===== config.mk =====
export PLATFORM = ihp-sg13g2
export DESIGN_NAME = prio_encoder_rr
export DESIGN_NICKNAME = d
export VERILOG_FILES = /design/src/rtl/prio_pkg.sv /design/src/rtl/prio_search.sv /design/src/rtl/prio_encoder_rr.sv
export SDC_FILE = /design/constraint.sdc
export NUM_CORES = 1
export LEC_CHECK = 0
export BUFFER_PORTS_ARGS = -buffer_cell sg13g2_buf_2
export CAP_MARGIN = 0
export CELL_PAD_IN_SITES_DETAIL_PLACEMENT = 1
export CELL_PAD_IN_SITES_GLOBAL_PLACEMENT = 1
export CORE_MARGIN = 18
export CORE_UTILIZATION = 46
export DETAILED_ROUTE_END_ITERATION = 10
export PLACE_DENSITY_LB_ADDON = 0.15
export SLEW_MARGIN = 15
export SYNTH_ARGS = -nofsm -noshare
export SYNTH_HDL_FRONTEND = slang
export SYNTH_HIERARCHICAL = 1
export SYNTH_SLANG_ARGS = --single-unit
export TNS_END_PERCENT = 100

===== constraint.sdc =====
create_clock -name clk -period 2.3 [get_ports clk]
set_clock_uncertainty 0.05 [all_clocks]
set_input_delay 0.23 -clock clk [delete_from_list [all_inputs] [get_ports clk]]
set_output_delay 0.23 -clock clk [all_outputs]
set_load 0.01 [all_outputs]

===== src/rtl/prio_pkg.sv =====
// Shared definitions for the registered priority encoder / round-robin arbiter.
package prio_pkg;

    localparam logic MODE_FIXED = 1'b0;
    localparam logic MODE_RR    = 1'b1;

endpackage : prio_pkg


===== src/rtl/prio_search.sv =====
// Combinational circular search: first set bit of vec scanning start, start+1, ..., wrapping at N-1.
module prio_search #(
    parameter  int unsigned N = 8,
    localparam int unsigned W = $clog2(N)
) (
    input  logic [N-1:0] vec,
    input  logic [W-1:0] start,
    output logic         found,
    output logic [W-1:0] idx
);

    int unsigned w_pos;
    logic [W-1:0] w_pos_idx;

    // Rotate by start, take the lowest set bit, map back to an index modulo N.
    always_comb begin
        found     = 1'b0;
        idx       = '0;
        w_pos     = 0;
        w_pos_idx = '0;
        for (int unsigned k = 0; k < N; k++) begin
            w_pos = 32'(start) + k;
            if (w_pos >= N) begin
                w_pos = w_pos - N;
            end
            w_pos_idx = W'(w_pos);
            if (!found && vec[w_pos_idx]) begin
                found = 1'b1;
                idx   = w_pos_idx;
            end
        end
    end

endmodule : prio_search


===== src/rtl/prio_encoder_rr.sv =====
// Registered priority encoder with fixed or round-robin selection and a valid/ready output stage.
module prio_encoder_rr #(
    parameter  int unsigned N = 8,
    localparam int unsigned W = $clog2(N)
) (
    input  logic         clk,
    input  logic         rst_n,
    input  logic [N-1:0] req,
    input  logic         mode,
    input  logic         out_ready,
    output logic         out_valid,
    output logic [W-1:0] code,
    output logic [N-1:0] onehot
);

    import prio_pkg::*;

    logic         r_valid;
    logic [W-1:0] r_code;
    logic [N-1:0] r_onehot;
    logic [W-1:0] r_ptr;

    logic         w_accept;
    logic         w_load;
    logic [W-1:0] w_ptr_next;
    logic [W-1:0] w_start;
    logic         w_found;
    logic [W-1:0] w_idx;

    assign w_accept = r_valid && out_ready;
    assign w_load   = !r_valid || out_ready;

    // The grant completing this edge moves the pointer, and a same-edge load already sees it.
    always_comb begin
        w_ptr_next = r_ptr;
        if (w_accept) begin
            w_ptr_next = (32'(r_code) == N - 1) ? '0 : r_code + W'(1);
        end
    end

    assign w_start = (mode == MODE_FIXED) ? '0 : w_ptr_next;

    prio_search #(
        .N(N)
    ) u_search (
        .vec  (req),
        .start(w_start),
        .found(w_found),
        .idx  (w_idx)
    );

    always_ff @(posedge clk or negedge rst_n) begin
        if (!rst_n) begin
            r_valid  <= 1'b0;
            r_code   <= '0;
            r_onehot <= '0;
            r_ptr    <= '0;
        end else begin
            r_ptr <= w_ptr_next;
            if (w_load) begin
                if (w_found) begin
                    r_valid  <= 1'b1;
                    r_code   <= w_idx;
                    r_onehot <= N'(1) << w_idx;
                end else begin
                    // Empty request: drop valid, keep the last code so it is never undefined.
                    r_valid  <= 1'b0;
                    r_onehot <= '0;
                end
            end
        end
    end

    assign out_valid = r_valid;
    assign code      = r_code;
    assign onehot    = r_onehot;

endmodule : prio_encoder_rr

===== ihp-sg13g2_excerpts/config.mk =====
# From ihp-sg13g2/config.mk (excerpt)
# The design's config.mk overrides what is set with ?=.
export DONT_USE_CELLS += \
sg13g2_lgcp_1 \
sg13g2_sighold \
sg13g2_slgcp_1 \
sg13g2_dfrbp_2
export IO_PLACER_V ?= Metal2
export IO_PLACER_H ?= Metal3
export CORE_MARGIN ?= 17.5
export PLACE_DENSITY ?= 0.65
export MIN_ROUTING_LAYER    ?= Metal2
export MAX_ROUTING_LAYER    ?= Metal5

===== ihp-sg13g2_excerpts/tech.lef =====
# From ihp-sg13g2/lef/sg13g2_tech.lef (excerpt)
LAYER Metal1
  TYPE ROUTING ;
  DIRECTION HORIZONTAL ;
  PITCH 0.42 ;
  WIDTH 0.16 ;
END Metal1
LAYER Metal2
  TYPE ROUTING ;
  DIRECTION VERTICAL ;
  PITCH 0.48 ;
  WIDTH 0.20 ;
END Metal2
LAYER Metal3
  TYPE ROUTING ;
  DIRECTION HORIZONTAL ;
  PITCH 0.42 ;
  WIDTH 0.20 ;
END Metal3
LAYER Metal4
  TYPE ROUTING ;
  DIRECTION VERTICAL ;
  PITCH 0.48 ;
  WIDTH 0.20 ;
END Metal4
LAYER Metal5
  TYPE ROUTING ;
  DIRECTION HORIZONTAL ;
  PITCH 0.42 ;
  WIDTH 0.20 ;
END Metal5
# From ihp-sg13g2/lef/sg13g2_stdcell.lef (excerpt)
SITE CoreSite
  CLASS CORE ;
  SIZE 0.48 BY 3.78 ;
END CoreSite

===== ihp-sg13g2_excerpts/setRC.tcl =====
# From ihp-sg13g2/setRC.tcl (excerpt)
# kohm/um and pF/um, for estimates until the routed wires are extracted.
set_layer_rc -layer Metal2 -resistance 2.53519E-03 -capacitance 1.69121E-04
set_layer_rc -layer Metal3 -resistance 1.54329E-03 -capacitance 1.82832E-04
set_layer_rc -layer Metal4 -resistance 6.31424E-04 -capacitance 1.66454E-04
set_layer_rc -layer Metal5 -resistance 6.84051E-04 -capacitance 8.57431E-05
set_wire_rc -signal -resistance 2.07259E-03 -capacitance 1.73072E-04
set_wire_rc -clock -resistance 2.48603E-03 -capacitance 1.44812E-04

===== ihp-sg13g2_excerpts/cells.lib =====
/* Excerpt of the cell library that the flow read, with its values unchanged. It holds, for a
   selection of cell families, the type with the most instances after synthesis of the first run.
   Some cells of the worst setup path after layout of the first run are included. Some of that
   path's arcs have their delay table, with only the index points near the path's slews and loads.
   Other cells, attributes and tables are omitted. */
/* ihp-sg13g2/lib/sg13g2_stdcell_typ_1p20V_25C.lib */
library (sg13g2_stdcell_typ_1p20V_25C) {
  delay_model : table_lookup;
  capacitive_load_unit (1,pf);
  leakage_power_unit : "1pW";
  time_unit : "1ns";
  voltage_unit : "1V";
  nom_temperature : 25;
  nom_voltage : 1.2;
  operating_conditions (sg13g2_stdcell_typ_1p20V_25C) {
    process : 1;
    temperature : 25;
    voltage : 1.2;
  }
  lu_table_template (TIMING_DELAY_7x7ds1) {
    variable_1 : input_net_transition;
    variable_2 : total_output_net_capacitance;
  }
  cell (sg13g2_buf_8) {
    area : 23.5872;
    pin (X) {
      direction : "output";
      function : "A";
      timing () {
        related_pin : "A";
        timing_sense : positive_unate;
        timing_type : combinational;
        cell_rise (TIMING_DELAY_7x7ds1) {
          index_1 ("0.0186, 0.0966");
          index_2 ("0.001, 0.1872");
          values ( \
            "0.0558704, 0.128711", \
            "0.0936785, 0.167695" \
          );
        }
      }
    }
    pin (A) {
      direction : "input";
      capacitance : 0.00856578;
      rise_capacitance : 0.00870885;
      fall_capacitance : 0.00842272;
    }
  }
  cell (sg13g2_dfrbpq_1) {
    area : 48.9888;
    cell_leakage_power : 510.516;
    pin (Q) {
      direction : "output";
      function : "IQ";
    }
    pin (CLK) {
      direction : "input";
      capacitance : 0.00276968;
      rise_capacitance : 0.00296935;
      fall_capacitance : 0.00253673;
    }
    pin (D) {
      direction : "input";
      capacitance : 0.00141962;
      rise_capacitance : 0.00140953;
      fall_capacitance : 0.00142972;
    }
    pin (RESET_B) {
      direction : "input";
      capacitance : 0.00508666;
      rise_capacitance : 0.00509659;
      fall_capacitance : 0.00507838;
    }
    ff (IQ,IQN) {
      clear : "RESET_B'";
      clocked_on : "CLK";
      next_state : "D";
    }
  }
  cell (sg13g2_dfrbpq_2) {
    area : 50.8032;
    pin (Q) {
      direction : "output";
      function : "IQ";
      timing () {
        related_pin : "CLK";
        timing_sense : non_unate;
        timing_type : rising_edge;
        cell_rise (TIMING_DELAY_7x7ds1) {
          index_1 ("0.0186, 0.0966, 0.174");
          index_2 ("0.001, 0.0468, 0.078");
          values ( \
            "0.167479, 0.239245, 0.282804", \
            "0.205028, 0.276785, 0.320311", \
            "0.230715, 0.302456, 0.345941" \
          );
        }
      }
    }
    pin (CLK) {
      direction : "input";
      capacitance : 0.00277906;
      rise_capacitance : 0.00297907;
      fall_capacitance : 0.00254571;
    }
    pin (D) {
      direction : "input";
      capacitance : 0.00142328;
      rise_capacitance : 0.00141333;
      fall_capacitance : 0.00143324;
    }
    pin (RESET_B) {
      direction : "input";
      capacitance : 0.00513072;
      rise_capacitance : 0.00514108;
      fall_capacitance : 0.00512209;
    }
    ff (IQ,IQN) {
      clear : "RESET_B'";
      clocked_on : "CLK";
      next_state : "D";
    }
  }
  cell (sg13g2_mux2_1) {
    area : 18.144;
    cell_leakage_power : 246.339;
    pin (X) {
      direction : "output";
      function : "(!S*A0)+(S*A1)";
    }
    pin (A0) {
      direction : "input";
      capacitance : 0.00278055;
      rise_capacitance : 0.00282301;
      fall_capacitance : 0.00273808;
    }
    pin (A1) {
      direction : "input";
      capacitance : 0.00288461;
      rise_capacitance : 0.0029269;
      fall_capacitance : 0.00284232;
    }
    pin (S) {
      direction : "input";
      capacitance : 0.00505031;
      rise_capacitance : 0.00509659;
      fall_capacitance : 0.00500403;
    }
  }
  cell (sg13g2_nand2_1) {
    area : 7.2576;
    cell_leakage_power : 81.2456;
    pin (Y) {
      direction : "output";
      function : "!(A*B)";
    }
    pin (A) {
      direction : "input";
      capacitance : 0.00288593;
      rise_capacitance : 0.00292764;
      fall_capacitance : 0.00284422;
    }
    pin (B) {
      direction : "input";
      capacitance : 0.00297812;
      rise_capacitance : 0.00309603;
      fall_capacitance : 0.0028602;
    }
  }
  cell (sg13g2_nand3_1) {
    area : 9.072;
    pin (Y) {
      direction : "output";
      function : "!(A*B*C)";
      timing () {
        related_pin : "A";
        timing_sense : negative_unate;
        timing_type : combinational;
        cell_fall (TIMING_DELAY_7x7ds1) {
          index_1 ("0.0186, 0.0966, 0.174");
          index_2 ("0.001, 0.0234");
          values ( \
            "0.0439296, 0.180243", \
            "0.0694206, 0.217081", \
            "0.0856332, 0.252329" \
          );
        }
      }
    }
    pin (A) {
      direction : "input";
      capacitance : 0.00287977;
      rise_capacitance : 0.00291574;
      fall_capacitance : 0.0028438;
    }
    pin (B) {
      direction : "input";
      capacitance : 0.00300949;
      rise_capacitance : 0.00311491;
      fall_capacitance : 0.00290407;
    }
    pin (C) {
      direction : "input";
      capacitance : 0.00297917;
      rise_capacitance : 0.00310025;
      fall_capacitance : 0.00285809;
    }
  }
  cell (sg13g2_nor2b_1) {
    area : 9.072;
    cell_leakage_power : 130.258;
    pin (Y) {
      direction : "output";
      function : "!(A+!B_N)";
    }
    pin (A) {
      direction : "input";
      capacitance : 0.00292348;
      rise_capacitance : 0.00299738;
      fall_capacitance : 0.00284958;
    }
    pin (B_N) {
      direction : "input";
      capacitance : 0.00226593;
      rise_capacitance : 0.00229613;
      fall_capacitance : 0.00223574;
    }
  }
  cell (sg13g2_o21ai_1) {
    area : 9.072;
    cell_leakage_power : 126.64;
    pin (Y) {
      direction : "output";
      function : "!((A1+A2)*B1)";
      timing () {
        related_pin : "A1";
        timing_sense : negative_unate;
        timing_type : combinational;
        cell_rise (TIMING_DELAY_7x7ds1) {
          index_1 ("0.0966, 0.174, 0.3294");
          index_2 ("0.001, 0.0234, 0.039");
          values ( \
            "0.0953483, 0.256032, 0.363672", \
            "0.113884, 0.283765, 0.391799", \
            "0.14018, 0.334521, 0.447091" \
          );
        }
      }
    }
    pin (A1) {
      direction : "input";
      capacitance : 0.00337155;
      rise_capacitance : 0.00346418;
      fall_capacitance : 0.00327892;
    }
    pin (A2) {
      direction : "input";
      capacitance : 0.0033406;
      rise_capacitance : 0.00352754;
      fall_capacitance : 0.00315366;
    }
    pin (B1) {
      direction : "input";
      capacitance : 0.00320963;
      rise_capacitance : 0.00329962;
      fall_capacitance : 0.00311964;
    }
  }
}

Word level (Yosys, flattened, before mapping). Cells that the tools add are included.

Add/sub/neg operators: 16. $lt $le $gt $ge: 16. Equality and inequality tests: 1. Shift operators: 1. Multiplexer cells: 45. Reduce and logical (&&, ||, !) cells: 18.

Operators with widths (number): $mux 3 (19); $lt 3x4->1 const B (8); $ge 4x4->1 const B (7); $bmux 1 s3 (8); $sub 3x1->3 const B (8); $mux 1 (17); $add 3x3->4 const B (4); $add 3x2->4 const B (2); $logic_and 1x1->1 (8); $logic_not 1->1 (8); $mux 8 (1); $shl 1x3->8 const A (1); $add 3x1->4 const B (1); $ge 3x4->1 const B (1); $add 3x1->3 const B (1); $eq 3x3->1 const B (1); $reduce_and 2->1 (1); $logic_or 1x1->1 (1).

Register bits after elaboration: 15. Bits of input ports: 12. Output and inout port bits: 12. Word-level logic and storage cells: 101.

Longest topological paths before layout. Gate-level depths: netlist of the first run.

Depth after elaboration: 32. Mapped depth: 16. Gate-level depth less buffers: 13.

Cells and area by module. The synthesis of the first run kept the hierarchy.

By module, submodules not included: prio_search (times used 1, cells each 106, area each 1429.6 um2, seq. area each 0.0 um2); prio_encoder_rr (times used 1, cells each 62, area each 1228.3 um2, seq. area each 734.8 um2).

Worst setup path after synthesis of the first run. OpenSTA, ideal clock, no wires.

Kind: flip-flop to flip-flop. Start: reg r_code[0], in the netlist code[0]. End: reg r_onehot[1], in the netlist onehot[1]. Library setup time: 119 ps. Data arrival time: 1979 ps. Data required time: 2131 ps. Path slack: 152 ps. Stages on the path, launching flop included: 15. Buffers on the path: 1. Period minus slack after synthesis: 2148 ps. Path through: dfrbpq_1 a21o_1 a21oi_1 nor3_1 buf_8 mux4_1 mux2_1 or2_1 nor4_1 nand2b_2 nor2b_1 a221oi_1 nand2b_1 nor4_1 a21o_1.

Word-level cells in the longest chain between the ends: 32. Elaborated cells on any way between the ends: 84. Classes of those cells: 16 x add/sub; 8 x order compare; 1 x eq/ne; 1 x shift; 44 x mux; 14 x reduce/logical.

RTL lines: start: declaration (RTL line prio_encoder_rr.sv:19) `logic [W-1:0] r_code;`; start signal: assignment (RTL line prio_encoder_rr.sv:63) `r_code <= w_idx;`; $add 3x1->3 / $eq 3x3->1 (equally long branches) (RTL line prio_encoder_rr.sv:37) `w_ptr_next = (32'(r_code) == N - 1) ? '0 : r_code + W'(1);`; $mux 3 (*) (RTL line prio_encoder_rr.sv:37); $mux 3 (*) (RTL line prio_encoder_rr.sv:36) `if (w_accept) begin`; $mux 3 (*) (RTL line prio_encoder_rr.sv:41) `assign w_start = (mode == MODE_FIXED) ? '0 : w_ptr_next;`; net w_start[2] (RTL line prio_encoder_rr.sv:26) `logic [W-1:0] w_start;`; parallel branches: the longest is 25 deep, another holds $add 3x1->4; $mux 3 (*) (RTL line prio_search.sv:27) `if (!found && vec[w_pos_idx]) begin`; net w_idx[1] (RTL line prio_encoder_rr.sv:28) `logic [W-1:0] w_idx;`; $shl 1x3->8 (*) (RTL line prio_encoder_rr.sv:64) `r_onehot <= N'(1) << w_idx;`; $mux 8 (*) (RTL line prio_encoder_rr.sv:61) `if (w_found) begin`; end signal: assignment (RTL line prio_encoder_rr.sv:64); end: declaration (RTL line prio_encoder_rr.sv:20) `logic [N-1:0] r_onehot;`.

Mark *: on every way through the listed nets, which the timed path passes. The select of a mux whose other input is x is not followed. A chain may end at the register's enable or synchronous reset.

Worst setup path in the final report of the first run.
Start: reg r_code[0], in the netlist code[0]. End: reg r_onehot[2], in the netlist onehot[2].

Word-level cells in the longest chain between the ends: 32. Elaborated cells on any way between the ends: 84. Classes of those cells: 16 x add/sub; 8 x order compare; 1 x eq/ne; 1 x shift; 44 x mux; 14 x reduce/logical.

RTL lines: $add 3x1->3 / $eq 3x3->1 (equally long branches) (RTL line prio_encoder_rr.sv:37); $mux 3 (*) (RTL line prio_encoder_rr.sv:37); $mux 3 (*) (RTL line prio_encoder_rr.sv:36); net w_ptr_next[1] (RTL line prio_encoder_rr.sv:25) `logic [W-1:0] w_ptr_next;`; $mux 3 (*) (RTL line prio_encoder_rr.sv:41); net w_start[1] (RTL line prio_encoder_rr.sv:26); parallel branches: the longest is 25 deep, another holds $add 3x1->4; $mux 3 (*) (RTL line prio_search.sv:27); net w_idx[1] (RTL line prio_encoder_rr.sv:28); $shl 1x3->8 (*) (RTL line prio_encoder_rr.sv:64); $mux 8 (*) (RTL line prio_encoder_rr.sv:61).

Marked as above.

Use of the excerpt's cells after synthesis of the first run.
Instances and area: nand2_1 (number 22, area 159.7 um2); dfrbpq_1 (number 15, area 734.8 um2); o21ai_1 (number 12, area 108.9 um2); mux2_1 (number 9, area 163.3 um2); nor2b_1 (number 9, area 81.6 um2); nand3_1 (number 6, area 54.4 um2); buf_8 (number 3, area 70.8 um2); other types (27) (number 92, area 1284.5 um2); all cells (number 168, area 2658.0 um2).

Cell delays on the worst setup path of the routed design of the first run. Extracted parasitics: loads include the wires, and delays are computed at the effective capacitance, not at the whole load.

Kind: flip-flop to flip-flop. Launch clock arrival: 0.1917 ns.

Arc by arc: dfrbpq_2 (pins CLK -> Q, transitions rise -> rise, input wire delay 0.0000 ns, input transition 0.0392 ns, fanout 5, load capacitance 0.0245 pF, cell delay 0.2140 ns, arrival at the output 0.4056 ns); xor2_1 (pins B -> X, transitions rise -> rise, input wire delay 0.0004 ns, input transition 0.0614 ns, fanout 1, load capacitance 0.0035 pF, cell delay 0.1064 ns, arrival at the output 0.5125 ns); mux2_1 (pins A0 -> X, transitions rise -> rise, input wire delay 0.0000 ns, input transition 0.0584 ns, fanout 2, load capacitance 0.0101 pF, cell delay 0.1238 ns, arrival at the output 0.6363 ns); and2_2 (pins A -> X, transitions rise -> rise, input wire delay 0.0001 ns, input transition 0.0563 ns, fanout 3, load capacitance 0.0200 pF, cell delay 0.1319 ns, arrival at the output 0.7683 ns); buf_8 (pins A -> X, transitions rise -> rise, input wire delay 0.0003 ns, input transition 0.0572 ns, fanout 8, load capacitance 0.0432 pF, cell delay 0.0909 ns, arrival at the output 0.8595 ns); mux2_2 (pins S -> X, transitions rise -> fall, input wire delay 0.0007 ns, input transition 0.0350 ns, fanout 3, load capacitance 0.0137 pF, cell delay 0.1887 ns, arrival at the output 1.0489 ns); a221oi_1 (pins B2 -> Y, transitions fall -> rise, input wire delay 0.0001 ns, input transition 0.0511 ns, fanout 2, load capacitance 0.0092 pF, cell delay 0.1930 ns, arrival at the output 1.2421 ns); and3_1 (pins C -> X, transitions rise -> rise, input wire delay 0.0001 ns, input transition 0.1783 ns, fanout 3, load capacitance 0.0167 pF, cell delay 0.2079 ns, arrival at the output 1.4501 ns); nand3_1 (pins A -> Y, transitions rise -> fall, input wire delay 0.0002 ns, input transition 0.0847 ns, fanout 2, load capacitance 0.0090 pF, cell delay 0.1178 ns, arrival at the output 1.5680 ns); o21ai_1 (pins A1 -> Y, transitions fall -> rise, input wire delay 0.0001 ns, input transition 0.1025 ns, fanout 2, load capacitance 0.0128 pF, cell delay 0.1815 ns, arrival at the output 1.7496 ns); a22oi_1 (pins A1 -> Y, transitions rise -> fall, input wire delay 0.0001 ns, input transition 0.1588 ns, fanout 1, load capacitance 0.0082 pF, cell delay 0.1306 ns, arrival at the output 1.8803 ns); a221oi_1 (pins C1 -> Y, transitions fall -> rise, input wire delay 0.0002 ns, input transition 0.0918 ns, fanout 1, load capacitance 0.0049 pF, cell delay 0.1170 ns, arrival at the output 1.9975 ns); buf_2 (pins A -> X, transitions rise -> rise, input wire delay 0.0000 ns, input transition 0.1282 ns, fanout 4, load capacitance 0.0236 pF, cell delay 0.1386 ns, arrival at the output 2.1361 ns); buf_8 (pins A -> X, transitions rise -> rise, input wire delay 0.0004 ns, input transition 0.0604 ns, fanout 2, load capacitance 0.0174 pF, cell delay 0.0825 ns, arrival at the output 2.2190 ns); nand2b_1 (pins B -> Y, transitions rise -> fall, input wire delay 0.0003 ns, input transition 0.0239 ns, fanout 2, load capacitance 0.0083 pF, cell delay 0.0706 ns, arrival at the output 2.2899 ns); o21ai_1 (pins A2 -> Y, transitions fall -> rise, input wire delay 0.0000 ns, input transition 0.0606 ns, fanout 1, load capacitance 0.0056 pF, cell delay 0.1073 ns, arrival at the output 2.3973 ns).

Data arrival time: 2.3973 ns. Data required time: 2.3048 ns. Path slack: -0.0925 ns.

==> results of run 1 <==
[metal layers]
metal	vias up	GRT usage	wire [um]
Metal1	772	-	-
Metal2	732	0.1855	3616
Metal3	51	0.1122	2746
Metal4	0	0	246
Metal5	-	0	0
[cell families after synthesis]
logic type / count (synthesis)
XOR/XNOR: 4
multiplexers: 23
AO/OA/AOI/OAI: 33
flip-flops: 15
AND/OR/NAND/NOR: 78
buffers and inverters: 15
[report_power, final]
part | switching, uW | total (uW) | internal (uW)
logic | 605 | 1250 | 650
clock network | 70.3 | 151 | 81.0
registers | 34.8 | 529 | 494
[registers in the layout, summed over array words and instances (netlist names)]
name	count
code	3
onehot	8
out_valid	1
r_ptr	3
[worst paths after layout]
kind | to | cells past startpoint | startpoint
worst max-delay path | onehot[2]$_DFFE_PN0P_ | 15 | code[0]$_DFFE_PN0P_
worst min-delay path | code[0]$_DFFE_PN0P_ | 1 | rst_n
worst max register to register | onehot[2]$_DFFE_PN0P_ | 15 | code[0]$_DFFE_PN0P_
worst min register to register | onehot[0]$_DFFE_PN0P_ | 2 | onehot[0]$_DFFE_PN0P_
max in group asynchronous | onehot[6]$_DFFE_PN0P_ | 2 | rst_n
min in group clk | onehot[0]$_DFFE_PN0P_ | 2 | onehot[0]$_DFFE_PN0P_
[stage by stage]
stage	util	std cells	instance area (um2)
global route	0.6175	242	3342
detailed placement	0.5625	222	3045
finish	0.6175	242	3342
CTS	0.5863	231	3173
global placement	0.5625	222	3045
floorplan	-	168	2658
[what timing repair did]
action,in CTS,in global routing
setup buffers,4,12
gates resized for setup,8,19
setup endpoints to repair,9,10
pin swaps,4,16
[layout by cell type (no fill, tap or decap), drive strengths merged, types with 4 or more instances in the layout]
cell and instances:
dfrbpq 15, a221oi 4, o21ai 12, nor2 10, nand3 6, mux2 15
a21oi 8, a21o 6, mux4 8, and2 4, or2 4, inv 8
nand2b 7, nor3 5, nor2b 10, nand2 24, buf 81
[area by class of cell]
cell class,count,area share
inverters,7,0.01140
clock buffers,5,0.02172
multi-input cells,138,0.5337
repair buffers,76,0.2106
flip-flops and latches,15,0.2210
clock inverters,1,0.001629
==> results.txt, run 1 <==
The flow ran to the end, but the final reports show violations. The checks that failed: negative setup slack. The number of buffers inserted during clock tree synthesis is 5.

In this run the worst path has a maximum fanout of 8. The area overhead of the layout relative to synthesis is 25.73%. The worst hold margin came out at 0.2380 ns. The count of nets left with antenna violations once routing finished came out at 0. The multi-input logic area is 1784 um2. The floorplan step defined a core boundary enclosing 5412 um2.

The detailed router's first-iteration violation count came out at 73. Together, buffers and inverters on the worst path number 3. STA classifies the critical path endpoint as a flip-flop. VDD sags by at most 3.116 mV. The number of antenna violations at the first check in global routing came out at 0. The number of flip-flops and latches in the synthesized netlist is 15. The area share of xor/xnor cells in the synthesized design came out at 0.02184.

At the end of routability-driven placement, the weighted congestion stood at 0.5050. Clock-pin slew was measured on the worst setup and hold paths at 0.04 ns. The worst slack at placement came out at -0.1467 ns. The via count is 1555. Of the synthesized area, sequential elements account for 0.2765. The number of detailed-routing iterations run before antenna repair came out at 4.

The count of buffers added on input and output ports is 23. The number of global-route vias before repair is 1616. The number of max-fanout violations in the final report came out at 0. The maximum root-to-sink buffer count came out at 2. TritonCTS built the clock tree.

The critical path arrival came out at 2.40 ns. The post-route minimum period is 2.392 ns. The max-cap check violation count came out at 0. The number of different library cells used by synthesis comes to 34. The count of final max-slew check failures is 0.

For the pin with the worst max-slew slack, the measured transition is 0.2735 ns. The synthesized instance count is 168. The worst hold path belongs to the class input pin to asynchronous set/reset pin.

The count of H-tree levels built during CTS is 2. The areal power density over the cells came out at 578.6 nW/um2. The slowest stage of the critical path belongs to the cell dfrbpq_2. The area of the die came out at 12550 um2. The floorplan step set the die width to 112.0 um. The HPWL reported at the end of detailed placement is 5104 um.

The hold buffer count at CTS came out at 0. The total inserted antenna cells is 0. Among all cell types in the netlist, the one instantiated most often is nand2_1. The number of remaining DRC errors is 0. The leakage power total is 0.1249 uW. The register-to-register path setup slack is -0.09 ns. The clock latency on the worst-skew pair is 0.19 ns. The fraction of the mapped netlist area in compound gates is 0.1310. The final critical-path share of the clock period came out at 1.040. The initial utilization of the core area, before any placement, comes to 0.4911. The vertical die dimension came out at 112.0 um.

The number of nets in the layout is 255. In this design, the largest share of critical-path delay is due to compound AO/OA/AOI/OAI gates. Based on the critical path, the design can be clocked at up to 418.0 MHz.

Yosys attributes the largest share of cell area to dfrbpq_1 (28%), mux4_1 (11%), mux2_1 (6.1%). The filler cell count in the final layout is 376. The total detailed-routing wirelength is 6609 um. After synthesis, the largest family of logic cells by area is simple AND/OR/NAND/NOR gates. The final-report hold violation count is 0. The root buffer cell chosen for the clock tree is buf_4. The biggest area contributor in the post-synthesis netlist is dfrbpq_1. After detailed routing, the number of vias per cell comes to 6.426.

The headroom to the max-slew limit came out at 0.8909. The first global-routing pass estimated 10010 um of wire. By startpoint and endpoint, the worst setup path is classified as flip-flop to flip-flop. The critical path goes through xor2_1 -> mux2_1 -> and2_2 -> buf_8 -> mux2_2 -> a221oi_1 -> and3_1 -> nand3_1 -> o21ai_1 -> a22oi_1 -> a221oi_1 -> buf_2 -> buf_8 -> nand2b_1 -> o21ai_1.

The worst setup path is launched from a flip-flop. Setup repair after global routing could not meet its margin everywhere. The number of well taps is 0. The largest net degree at the start of global routing is 9. Of the cells placed in the final design, the portion with a size suffix greater than 1 is 0.3099. By count the netlist is led by nand2_1 (22), dfrbpq_1 (15), o21ai_1 (12). At the worst endpoint, the required time is 2.30 ns. For this run the aggregate overflow at the end of global routing stands at 0. In this run the cell area of the synthesized design comes to 2658 um2. In this design, the stage delay of the slowest critical-path cell is 0.21 ns. Once routing completed, OpenROAD measured the worst setup slack at -0.09250 ns.

The clock net in this run drives a total of 15 sinks. Summing all flip-flop and latch instances after layout gives 738.5 um2. The post-synthesis mux area share is 0.2212. The final-report setup violation count came out at 9. Synthesis produced a netlist with a net count of 180. The Yosys warning count is 4.

The number of standard-cell rows in the floorplan came out at 19. Across every metal layer, demand over resource in global routing totals 0.07215. Of the post-synthesis cell area, the dominant cell type holds 0.2765. The share of synthesized cell area in and, or, nand and nor gates is 0.2696.

After layout, the design draws a total of 1934 uW. The average routed wire per standard cell came out at 27.31 um. 24 I/O pins were placed. After routing, the total negative slack on setup checks comes to -0.5440 ns.

The most used flip-flop cell after synthesis is dfrbpq_1. After synthesis, the mean cell area works out to 15.82 um2.
No activity file was read; power rests on OpenSTA's default activity.
==> run 2: changes to the inputs <==
--- a/config.mk
+++ b/config.mk
@@ -10,12 +10,11 @@
 export CELL_PAD_IN_SITES_DETAIL_PLACEMENT = 1
 export CELL_PAD_IN_SITES_GLOBAL_PLACEMENT = 1
 export CORE_MARGIN = 18
-export CORE_UTILIZATION = 46
+export CORE_UTILIZATION = 45
 export DETAILED_ROUTE_END_ITERATION = 10
 export PLACE_DENSITY_LB_ADDON = 0.15
 export SLEW_MARGIN = 15
 export SYNTH_ARGS = -nofsm -noshare
 export SYNTH_HDL_FRONTEND = slang
-export SYNTH_HIERARCHICAL = 1
 export SYNTH_SLANG_ARGS = --single-unit
 export TNS_END_PERCENT = 100
==> run 2 against run 1 <==
  * The flow now finishes without violations
  * Critical path type unchanged
  * Highest routed layer unchanged
  * Design area down 2.2%
  * Cell count decreased by 2.1%
  * Largest power group unchanged
  * Largest cell class unchanged
  * Synthesized area increased by 9.8%
  * Combinational power fell by 18%
  * Critical endpoint is now code[1]$_DFFE_PN0P_
  * First-iteration DRC count rose by 12%
  * Die area up 8.3%
  * Global-route usage decreased by 0.41 points
  * Via count increased by 4.7%
  * Non-clock buffer count decreased by 33
  * Synthesized cell count up 16%
==> results.txt, run 2 <==
Of the synthesized area, sequential elements account for 0.2517. The area share of xor/xnor cells in the synthesized design came out at 0.01492. Of the post-synthesis cell area, the part taken by muxes is 0.2617. The clock reaches the later pin of the worst-skew pair after 0.19 ns. For this run, the leading register cell type out of synthesis is dfrbpq_1. The setup path with the least slack is of type flip-flop to flip-flop. The antenna violation net count after detailed routing is 0.

The filler cell count in the final layout is 455. The area overhead of the layout relative to synthesis came out at 12.00%. After synthesis the cells add up to 2919 um2.

The total inserted antenna cells came out at 0. The register with the most flip-flops in the layout has 8 of them. The number of buffers inserted during clock tree synthesis is 5.

Before antenna repair, the detailed router went through 4 iterations. The starting density of the core is 0.4588. After detailed placement, the total cell area comes to 3065 um2. The leakage power total is 0.1897 uW. By count the netlist is led by o21ai_1 (27), nand2_1 (23), mux2_2 (17). The dominant combinational cell family by area after synthesis is multiplexers. The number of different library cells in the post-synthesis netlist came out at 33. The flow ran to the end, and the final reports show no timing, DRC or antenna violations.

A synthesized cell averages 14.97 um2. The number of nets in the layout came out at 250. The post-route minimum period came out at 2.190 ns.

Clock-pin slew was measured on the worst setup and hold paths at 0.04 ns. The region available for standard cell placement spans 6363 um2. The routability congestion estimate from global placement is 0.5099. The top-area cell type share of the netlist area came out at 0.2517. The number of standard-cell rows in the floorplan came out at 21. In this run the horizontal extent of the chip is 116.5 um. The vertical die dimension is 116.5 um. The number of antenna violations at the first check in global routing is 0.

When the netlist entered floorplanning its net count stood at 207. For the worst setup path, the data arrival time is 2.21 ns. The area of the die is 13580 um2. The completed layout was analyzed and its total power is 1709 uW. The areal power density over the cells came out at 522.8 nW/um2.

The fraction of the mapped netlist area in compound gates came out at 0.1802. The number of global-route vias before repair came out at 1663. The first routing iteration left 82 violations.

The leftover overflow at the end of global routing came out at 0. The cell at the root of the clock tree is buf_4. The final critical-path share of the clock period is 0.9520. The count of buffers added on input and output ports is 23. The final-report hold violation count is 0. In the synthesized netlist, the number of instances is 195.

The final-report setup violation count came out at 0. The count of H-tree levels built during CTS came out at 2. After synthesis, the cell types taking the most area are dfrbpq_1 (25%), mux2_2 (12%), mux2_1 (9.3%).

The synthesized design contains 15 register bits. o21ai_1 is the most common cell in the netlist. The library cell used most frequently in the layout, excluding fill and tap cells, is buf_2. The largest fanout of any net on the critical path is 7. The headroom to the max-slew limit is 0.9155. The synthesized design spends more area on one cell type than any other, namely dfrbpq_1. The worst hold margin came out at 0.2330 ns.

Derived from the worst setup path, the maximum achievable clock frequency is 456.7 MHz. The via count is 1628. The launching element type of the critical path is a flip-flop. After detailed routing, the number of vias per cell comes to 6.869.

The HPWL reported at the end of detailed placement came out at 5397 um. The Yosys warning count is 1. The data required time of the critical path is 2.32 ns. The number of remaining DRC errors came out at 0. After detailed routing, the average wire length per cell comes to 28.35 um. The combined global-route utilization of all metal layers is 0.06806. The count of final max-slew check failures came out at 0. The number of well taps is 0. The maximum root-to-sink buffer count is 2. The hold buffer count at CTS is 0. The transition time at the pin with the least slew margin came out at 0.2119 ns.

In this run the worst hold path is classified as flip-flop to flip-flop. The max-cap check violation count is 0. Summed over all layers, the routed wires come to 6720 um. The worst register-to-register path has a setup slack of 0.11 ns. The final cell area excluding filler cells is 3270 um2. The worst setup path is captured at a flip-flop. The number of placed I/O pins is 24. The share of synthesized cell area in and, or, nand and nor gates came out at 0.2225.

In the layout the commonest cells are buf_2 (29), o21ai_1 (27), nand2_1 (22). The wire length of the first global-routing pass came out at 10550 um. The number of max-fanout violations in the final report is 0. IR analysis of the VDD net gives a maximum drop of 3.042 mV. Entering global routing, the biggest net connects 9 pins. TritonCTS built the clock tree. The clock sink total is 15.

In the final layout, the share of cells above drive strength 1 is 0.2700.
## run 2: path summary, 6_finish.rpt
check                                 startpoint               endpoint  cells after the start
max                        out_valid$_DFFE_PN0P_    code[1]$_DFFE_PN0P_                     13
min in group asynchronous                  rst_n  out_valid$_DFFE_PN0P_                      1
max reg2reg                out_valid$_DFFE_PN0P_    code[1]$_DFFE_PN0P_                     13
min                        onehot[1]$_DFFE_PN0P_  onehot[1]$_DFFE_PN0P_                      2
min reg2reg                onehot[1]$_DFFE_PN0P_  onehot[1]$_DFFE_PN0P_                      2
max in group asynchronous                  rst_n  onehot[2]$_DFFE_PN0P_                      2
## run 2: routing by layer
layer | track usage | up-vias | routed length [um]
Metal1 | - | 812 | -
Metal2 | 0.1915 | 773 | 3798
Metal3 | 0.09404 | 43 | 2649
Metal4 | 0 | 0 | 272
Metal5 | 0 | - | 0
## run 2: cell families after synthesis
family          count (synthesis)
compound gates                 52
mux                            36
simple gates                   71
flops                          15
xor+xnor                        3
buf+inv                        18
## run 2: critical path, cell delays in order (launching register included)
cell and delay (ns):
dfrbpq_2 0.22, and2_2 0.14, mux2_1 0.14, buf_4 0.14, buf_1 0.14, mux2_1 0.20, mux2_2 0.16, mux2_2 0.16
nand4_1 0.07, a221oi_1 0.10, or3_1 0.18, o21ai_1 0.19, buf_2 0.14, o21ai_1 0.04
## run 2: power breakdown
group	switching (uW)	internal (uW)	total, uW
logic	525	503	1030
clock network	61.6	80.8	143
registers	57.9	481	539
total	644	1060	1710
## run 2: area by class of cell
| cell class | count | area, um2 | area share |
|---|---|---|---|
| clock buffer | 5 | 72.58 | 0.02220 |
| clock inverter | 1 | 5.443 | 0.001665 |
| inverter | 11 | 59.88 | 0.01831 |
| multi-input combinational | 162 | 2005 | 0.6132 |
| sequential | 15 | 738.5 | 0.2259 |
| timing repair buffer | 43 | 388.3 | 0.1188 |
## run 2: through the flow
| step | utilization | instances | TNS (ns) | setup slack (ns) |
|---|---|---|---|---|
| final | 0.5138 | 237 | 0 | 0.1104 |
| after global routing | 0.5138 | 237 | -0.09241 | -0.03761 |
| after CTS | 0.4939 | 227 | 0 | 0.004635 |
| after detailed placement | 0.4816 | 221 | -0.07456 | -0.02524 |
| after global placement | 0.4816 | 221 | 0 | 0.1059 |
| after floorplan | - | 195 | 0 | 0.3907 |
## run 2: repair_timing
action	in CTS	in global routing
setup endpoints to repair	0	10
setup buffers	0	10
gates resized for setup	0	8
==> run 3: changes to the inputs <==
--- a/config.mk
+++ b/config.mk
@@ -5,15 +5,15 @@
 export SDC_FILE = /design/constraint.sdc
 export NUM_CORES = 1
 export LEC_CHECK = 0
+export ABC_AREA = 1
 export BUFFER_PORTS_ARGS = -buffer_cell sg13g2_buf_2
 export CAP_MARGIN = 0
 export CELL_PAD_IN_SITES_DETAIL_PLACEMENT = 1
 export CELL_PAD_IN_SITES_GLOBAL_PLACEMENT = 1
 export CORE_MARGIN = 18
-export CORE_UTILIZATION = 45
+export CORE_UTILIZATION = 43
 export DETAILED_ROUTE_END_ITERATION = 10
 export PLACE_DENSITY_LB_ADDON = 0.15
-export SLEW_MARGIN = 15
 export SYNTH_ARGS = -nofsm -noshare
 export SYNTH_HDL_FRONTEND = slang
 export SYNTH_SLANG_ARGS = --single-unit
==> run 3 against run 2 <==
  * Design area shrank 9.8%
  * Synthesized cell count rose by 13%
  * Die area shrank 8.2%
  * Maximum frequency increased by 2.4%
  * First-iteration DRC count fell by 26%
  * Flip-flop and latch count stayed put
  * Power down 5.5%
  * Register-to-register slack improved by 0.05 ns
  * Global-route usage shrank 0.68 points
  * Via count decreased by 5.7%
  * Sequential power is 2% lower
  * Largest power group unchanged
  * Highest routed layer unchanged
==> results.txt, run 3 <==
The number of global-route vias before repair was 1497. The detailed router's first-iteration violation count came out at 61. In this run, distinct cell masters in the synthesized netlist total 24. The area share of xor/xnor cells in the synthesized design came out at 0.01180. After synthesis, the most frequently instantiated cells are nand2_1 (69), nand3_1 (34), inv_1 (24). The flow ran to the end, and the final reports show no timing, DRC or antenna violations.

Of the total synthesized cell area, the portion taken by AND, OR, NAND and NOR gates is 0.5295. The share of layout cells above drive strength 1 came out at 0.2481. After synthesis, the largest family of logic cells by area is simple AND/OR/NAND/NOR gates. Among all flip-flop cells after synthesis, the most frequent one is dfrbpq_1. For the pin with the worst max-slew slack, the measured transition is 0.2736 ns. The clock sink total came out at 15. The final-report setup violation count is 0.

The average cell area after synthesis is 11.18 um2. The highest clock rate came out at 467.7 MHz. The final critical-path share of the clock period is 0.9295. The Yosys warning count came out at 1. Buffers placed on the I/O ports in this run total 23.

The number of flip-flops in the largest register is 8. The max-cap check violation count is 0. Of the post-synthesis cell area, the part taken by muxes is 0. In the layout the commonest cells are nand2_1 (62), nand3_1 (34), inv_1 (25), buf_2 (25), buf_1 (20).

The die span in x is 111.6 um. TritonCTS built the clock tree. The biggest area consumer among synthesized cells is dfrbpq_1. The starting density of the core is 0.4546.

At the placement stage, the worst setup path has a slack of 0.01332 ns. After detailed routing, the average wire length per cell comes to 20.37 um. The longest clock path from root to sink contains 2 buffers. The sequential element share of the synthesized area came out at 0.2987. The number of nets in the layout is 283. The fraction of the mapped netlist area in compound gates came to 0.07965.

The areal power density over the cells is 548.1 nW/um2. The final-report hold violation count is 0. STA classifies the critical path endpoint as a flip-flop. The number of placed I/O pins is 24. Setup repair after global routing could not meet its margin everywhere. The cell at the root of the clock tree is buf_4. The via count came out at 1536. The data required time of the critical path came out at 2.32 ns. By startpoint and endpoint, the worst setup path is classified as flip-flop to flip-flop.

After technology mapping, the gate count stands at 220. The die covers 12460 um2. Headroom to the max-slew limit came out at 0.8909. The total detailed-routing wirelength came out at 5500 um. The routability congestion estimate from global placement is 0.4650.

The number of max-fanout violations in the final report came out at 0. The largest fanout of any net on the critical path is 7. Among all cell types in the netlist, the one instantiated most often is nand2_1.

For the worst setup path, the data arrival time is 2.16 ns. The hold buffer count at CTS is 0. The maximum resistive drop on vdd is 3.626 mV. The first global-routing pass estimated 8546 um of wire. The number of vias per cell after detailed routing is 5.689. The number of detailed-routing iterations run before antenna repair is 4. The number of flip-flops and latches in the synthesized netlist came out at 15. The total area inside the core boundary comes to 5412 um2.

The count of H-tree levels built during CTS is 2. Entering global routing, the biggest net connects 9 pins. The analysis attributes to cell leakage a power of 0.1341 uW. Relative to the synthesized area, the layout overhead comes to 19.84%.

The die is 111.6 um tall. The post-layout instance count excluding filler cells came out at 270. The worst path setup slack after routing came out at 0.1621 ns. The worst min-delay path category is input pin to asynchronous set/reset pin. The number of remaining DRC errors came out at 0. Clock-pin slew was measured on the worst setup and hold paths at 0.04 ns. The post-route minimum period is 2.138 ns. The final standard cell utilization of the core came out at 0.5448. During tapcell insertion the tool placed 0 well taps. The mapped netlist covers 2460 um2. Detailed placement ended at an HPWL of 4246 um. In the global route stage, overall resource usage came out at 0.06122. The number of antenna violations at the first check in global routing came to 0. After routing, the total negative slack on setup checks comes to 0 ns.

The setup check on the worst reg-to-reg path leaves a slack of 0.16 ns. Power comes to 1616 uW. The library cell used most frequently in the layout, excluding fill and tap cells, is nand2_1. The antenna violation net count after detailed routing came out at 0. Including well taps, the total number of placed cells is 246. Row generation in the floorplan step produced 19 rows. After synthesis, the cell types taking the most area are dfrbpq_1 (30%), nand2_1 (20%), nand3_1 (13%). The count of final max-slew check failures is 0.

The top-area cell type share of the netlist area is 0.2987. The total inserted antenna cells came out at 0. STA classifies the critical path startpoint as a flip-flop. The leftover overflow at the end of global routing is 0. The filler cell count in the final layout came out at 450. The clock latency on the worst-skew pair is 0.18 ns. Buffers inserted during clock tree synthesis total 5. The post-synth net total came out at 232.
==> run 3: changes by cell type in the layout (fill, tap and decap cells not counted), moves of 7 or more <==
cell,change
buf_1,+8
nand2_2,+11
inv_1,+13
nor2_2,+7
mux2_1,-15
nand3_1,+32
mux2_2,-17
nand2_1,+40
o21ai_1,-18
nor2_1,+9
==> run 3: worst paths after layout <==
check	startpoint	endpoint	cells after the start
min in group clk	onehot[1]$_DFFE_PN0P_	onehot[1]$_DFFE_PN0P_	2
worst max-delay path	code[0]$_DFFE_PN0P_	onehot[1]$_DFFE_PN0P_	19
worst min register to register	onehot[1]$_DFFE_PN0P_	onehot[1]$_DFFE_PN0P_	2
max in group asynchronous	rst_n	onehot[6]$_DFFE_PN0P_	2
worst min-delay path	rst_n	out_valid$_DFFE_PN0P_	1
worst max register to register	code[0]$_DFFE_PN0P_	onehot[1]$_DFFE_PN0P_	19
==> run 3: area by class of cell <==
class	count	area (um2)	area share
Clock buffer	5	72.58	0.02462
Inverter	26	152.4	0.05169
Sequential cell	15	740.3	0.2511
Timing Repair Buffer	47	419.1	0.1422
Clock inverter	1	5.443	0.001846
Multi-Input combinational cell	176	1559	0.5286
==> run 3: cell families (layout without fill, tap and decap cells) <==
kind of cell | Yosys count | after routing
AO/OA/AOI/OAI | 20 | 20
flip-flops | 15 | 15
AND/OR/NAND/NOR | 154 | 154
buffers and inverters | 29 | 79
XOR/XNOR | 2 | 2
==> run 3: what timing repair did <==
item	CTS	global route
setup buffers	0	18
gates resized for setup	0	16
setup endpoints to repair	0	11
==> run 3: per-stage QoR <==
stage / area (um2) / hold slack, ns
finish: 2948 / 0.2397
global placement: 2667 / 0.2314
CTS: 2745 / 0.2447
global route: 2948 / 0.2428
detailed placement: 2667 / 0.2326
floorplan: 2460 / 0.2457
==> run 3: layer usage <==
metal | wire (um) | GRT usage | vias up
Metal3 | 2217 | 0.08847 | 14
Metal5 | 0 | 0 | -
Metal1 | - | - | 811
Metal2 | 3206 | 0.1663 | 711
Metal4 | 76 | 0 | 0
==> run 3: worst max-delay path: stages (launching register included) <==
cell and delay (ns):
dfrbpq_2 0.22, nand3_1 0.15, nand2_2 0.08, nor2_2 0.05, buf_8 0.08, nand2_2 0.05
nand2_2 0.09, buf_2 0.12, nand2_1 0.06, nand3_1 0.12, a21oi_2 0.13, nand3_1 0.15
buf_1 0.11, nor3_2 0.08, nand3_1 0.15, nand2_2 0.07, nor2b_2 0.04, nor2b_2 0.08
nand3_1 0.10, nand2_1 0.04
==> run 3: where the power goes <==
part | internal, uW | switching (uW) | total, uW
sequential | 492 | 37.7 | 530
clock | 80.7 | 59.5 | 140
combinational | 369 | 577 | 946
total | 942 | 674 | 1620
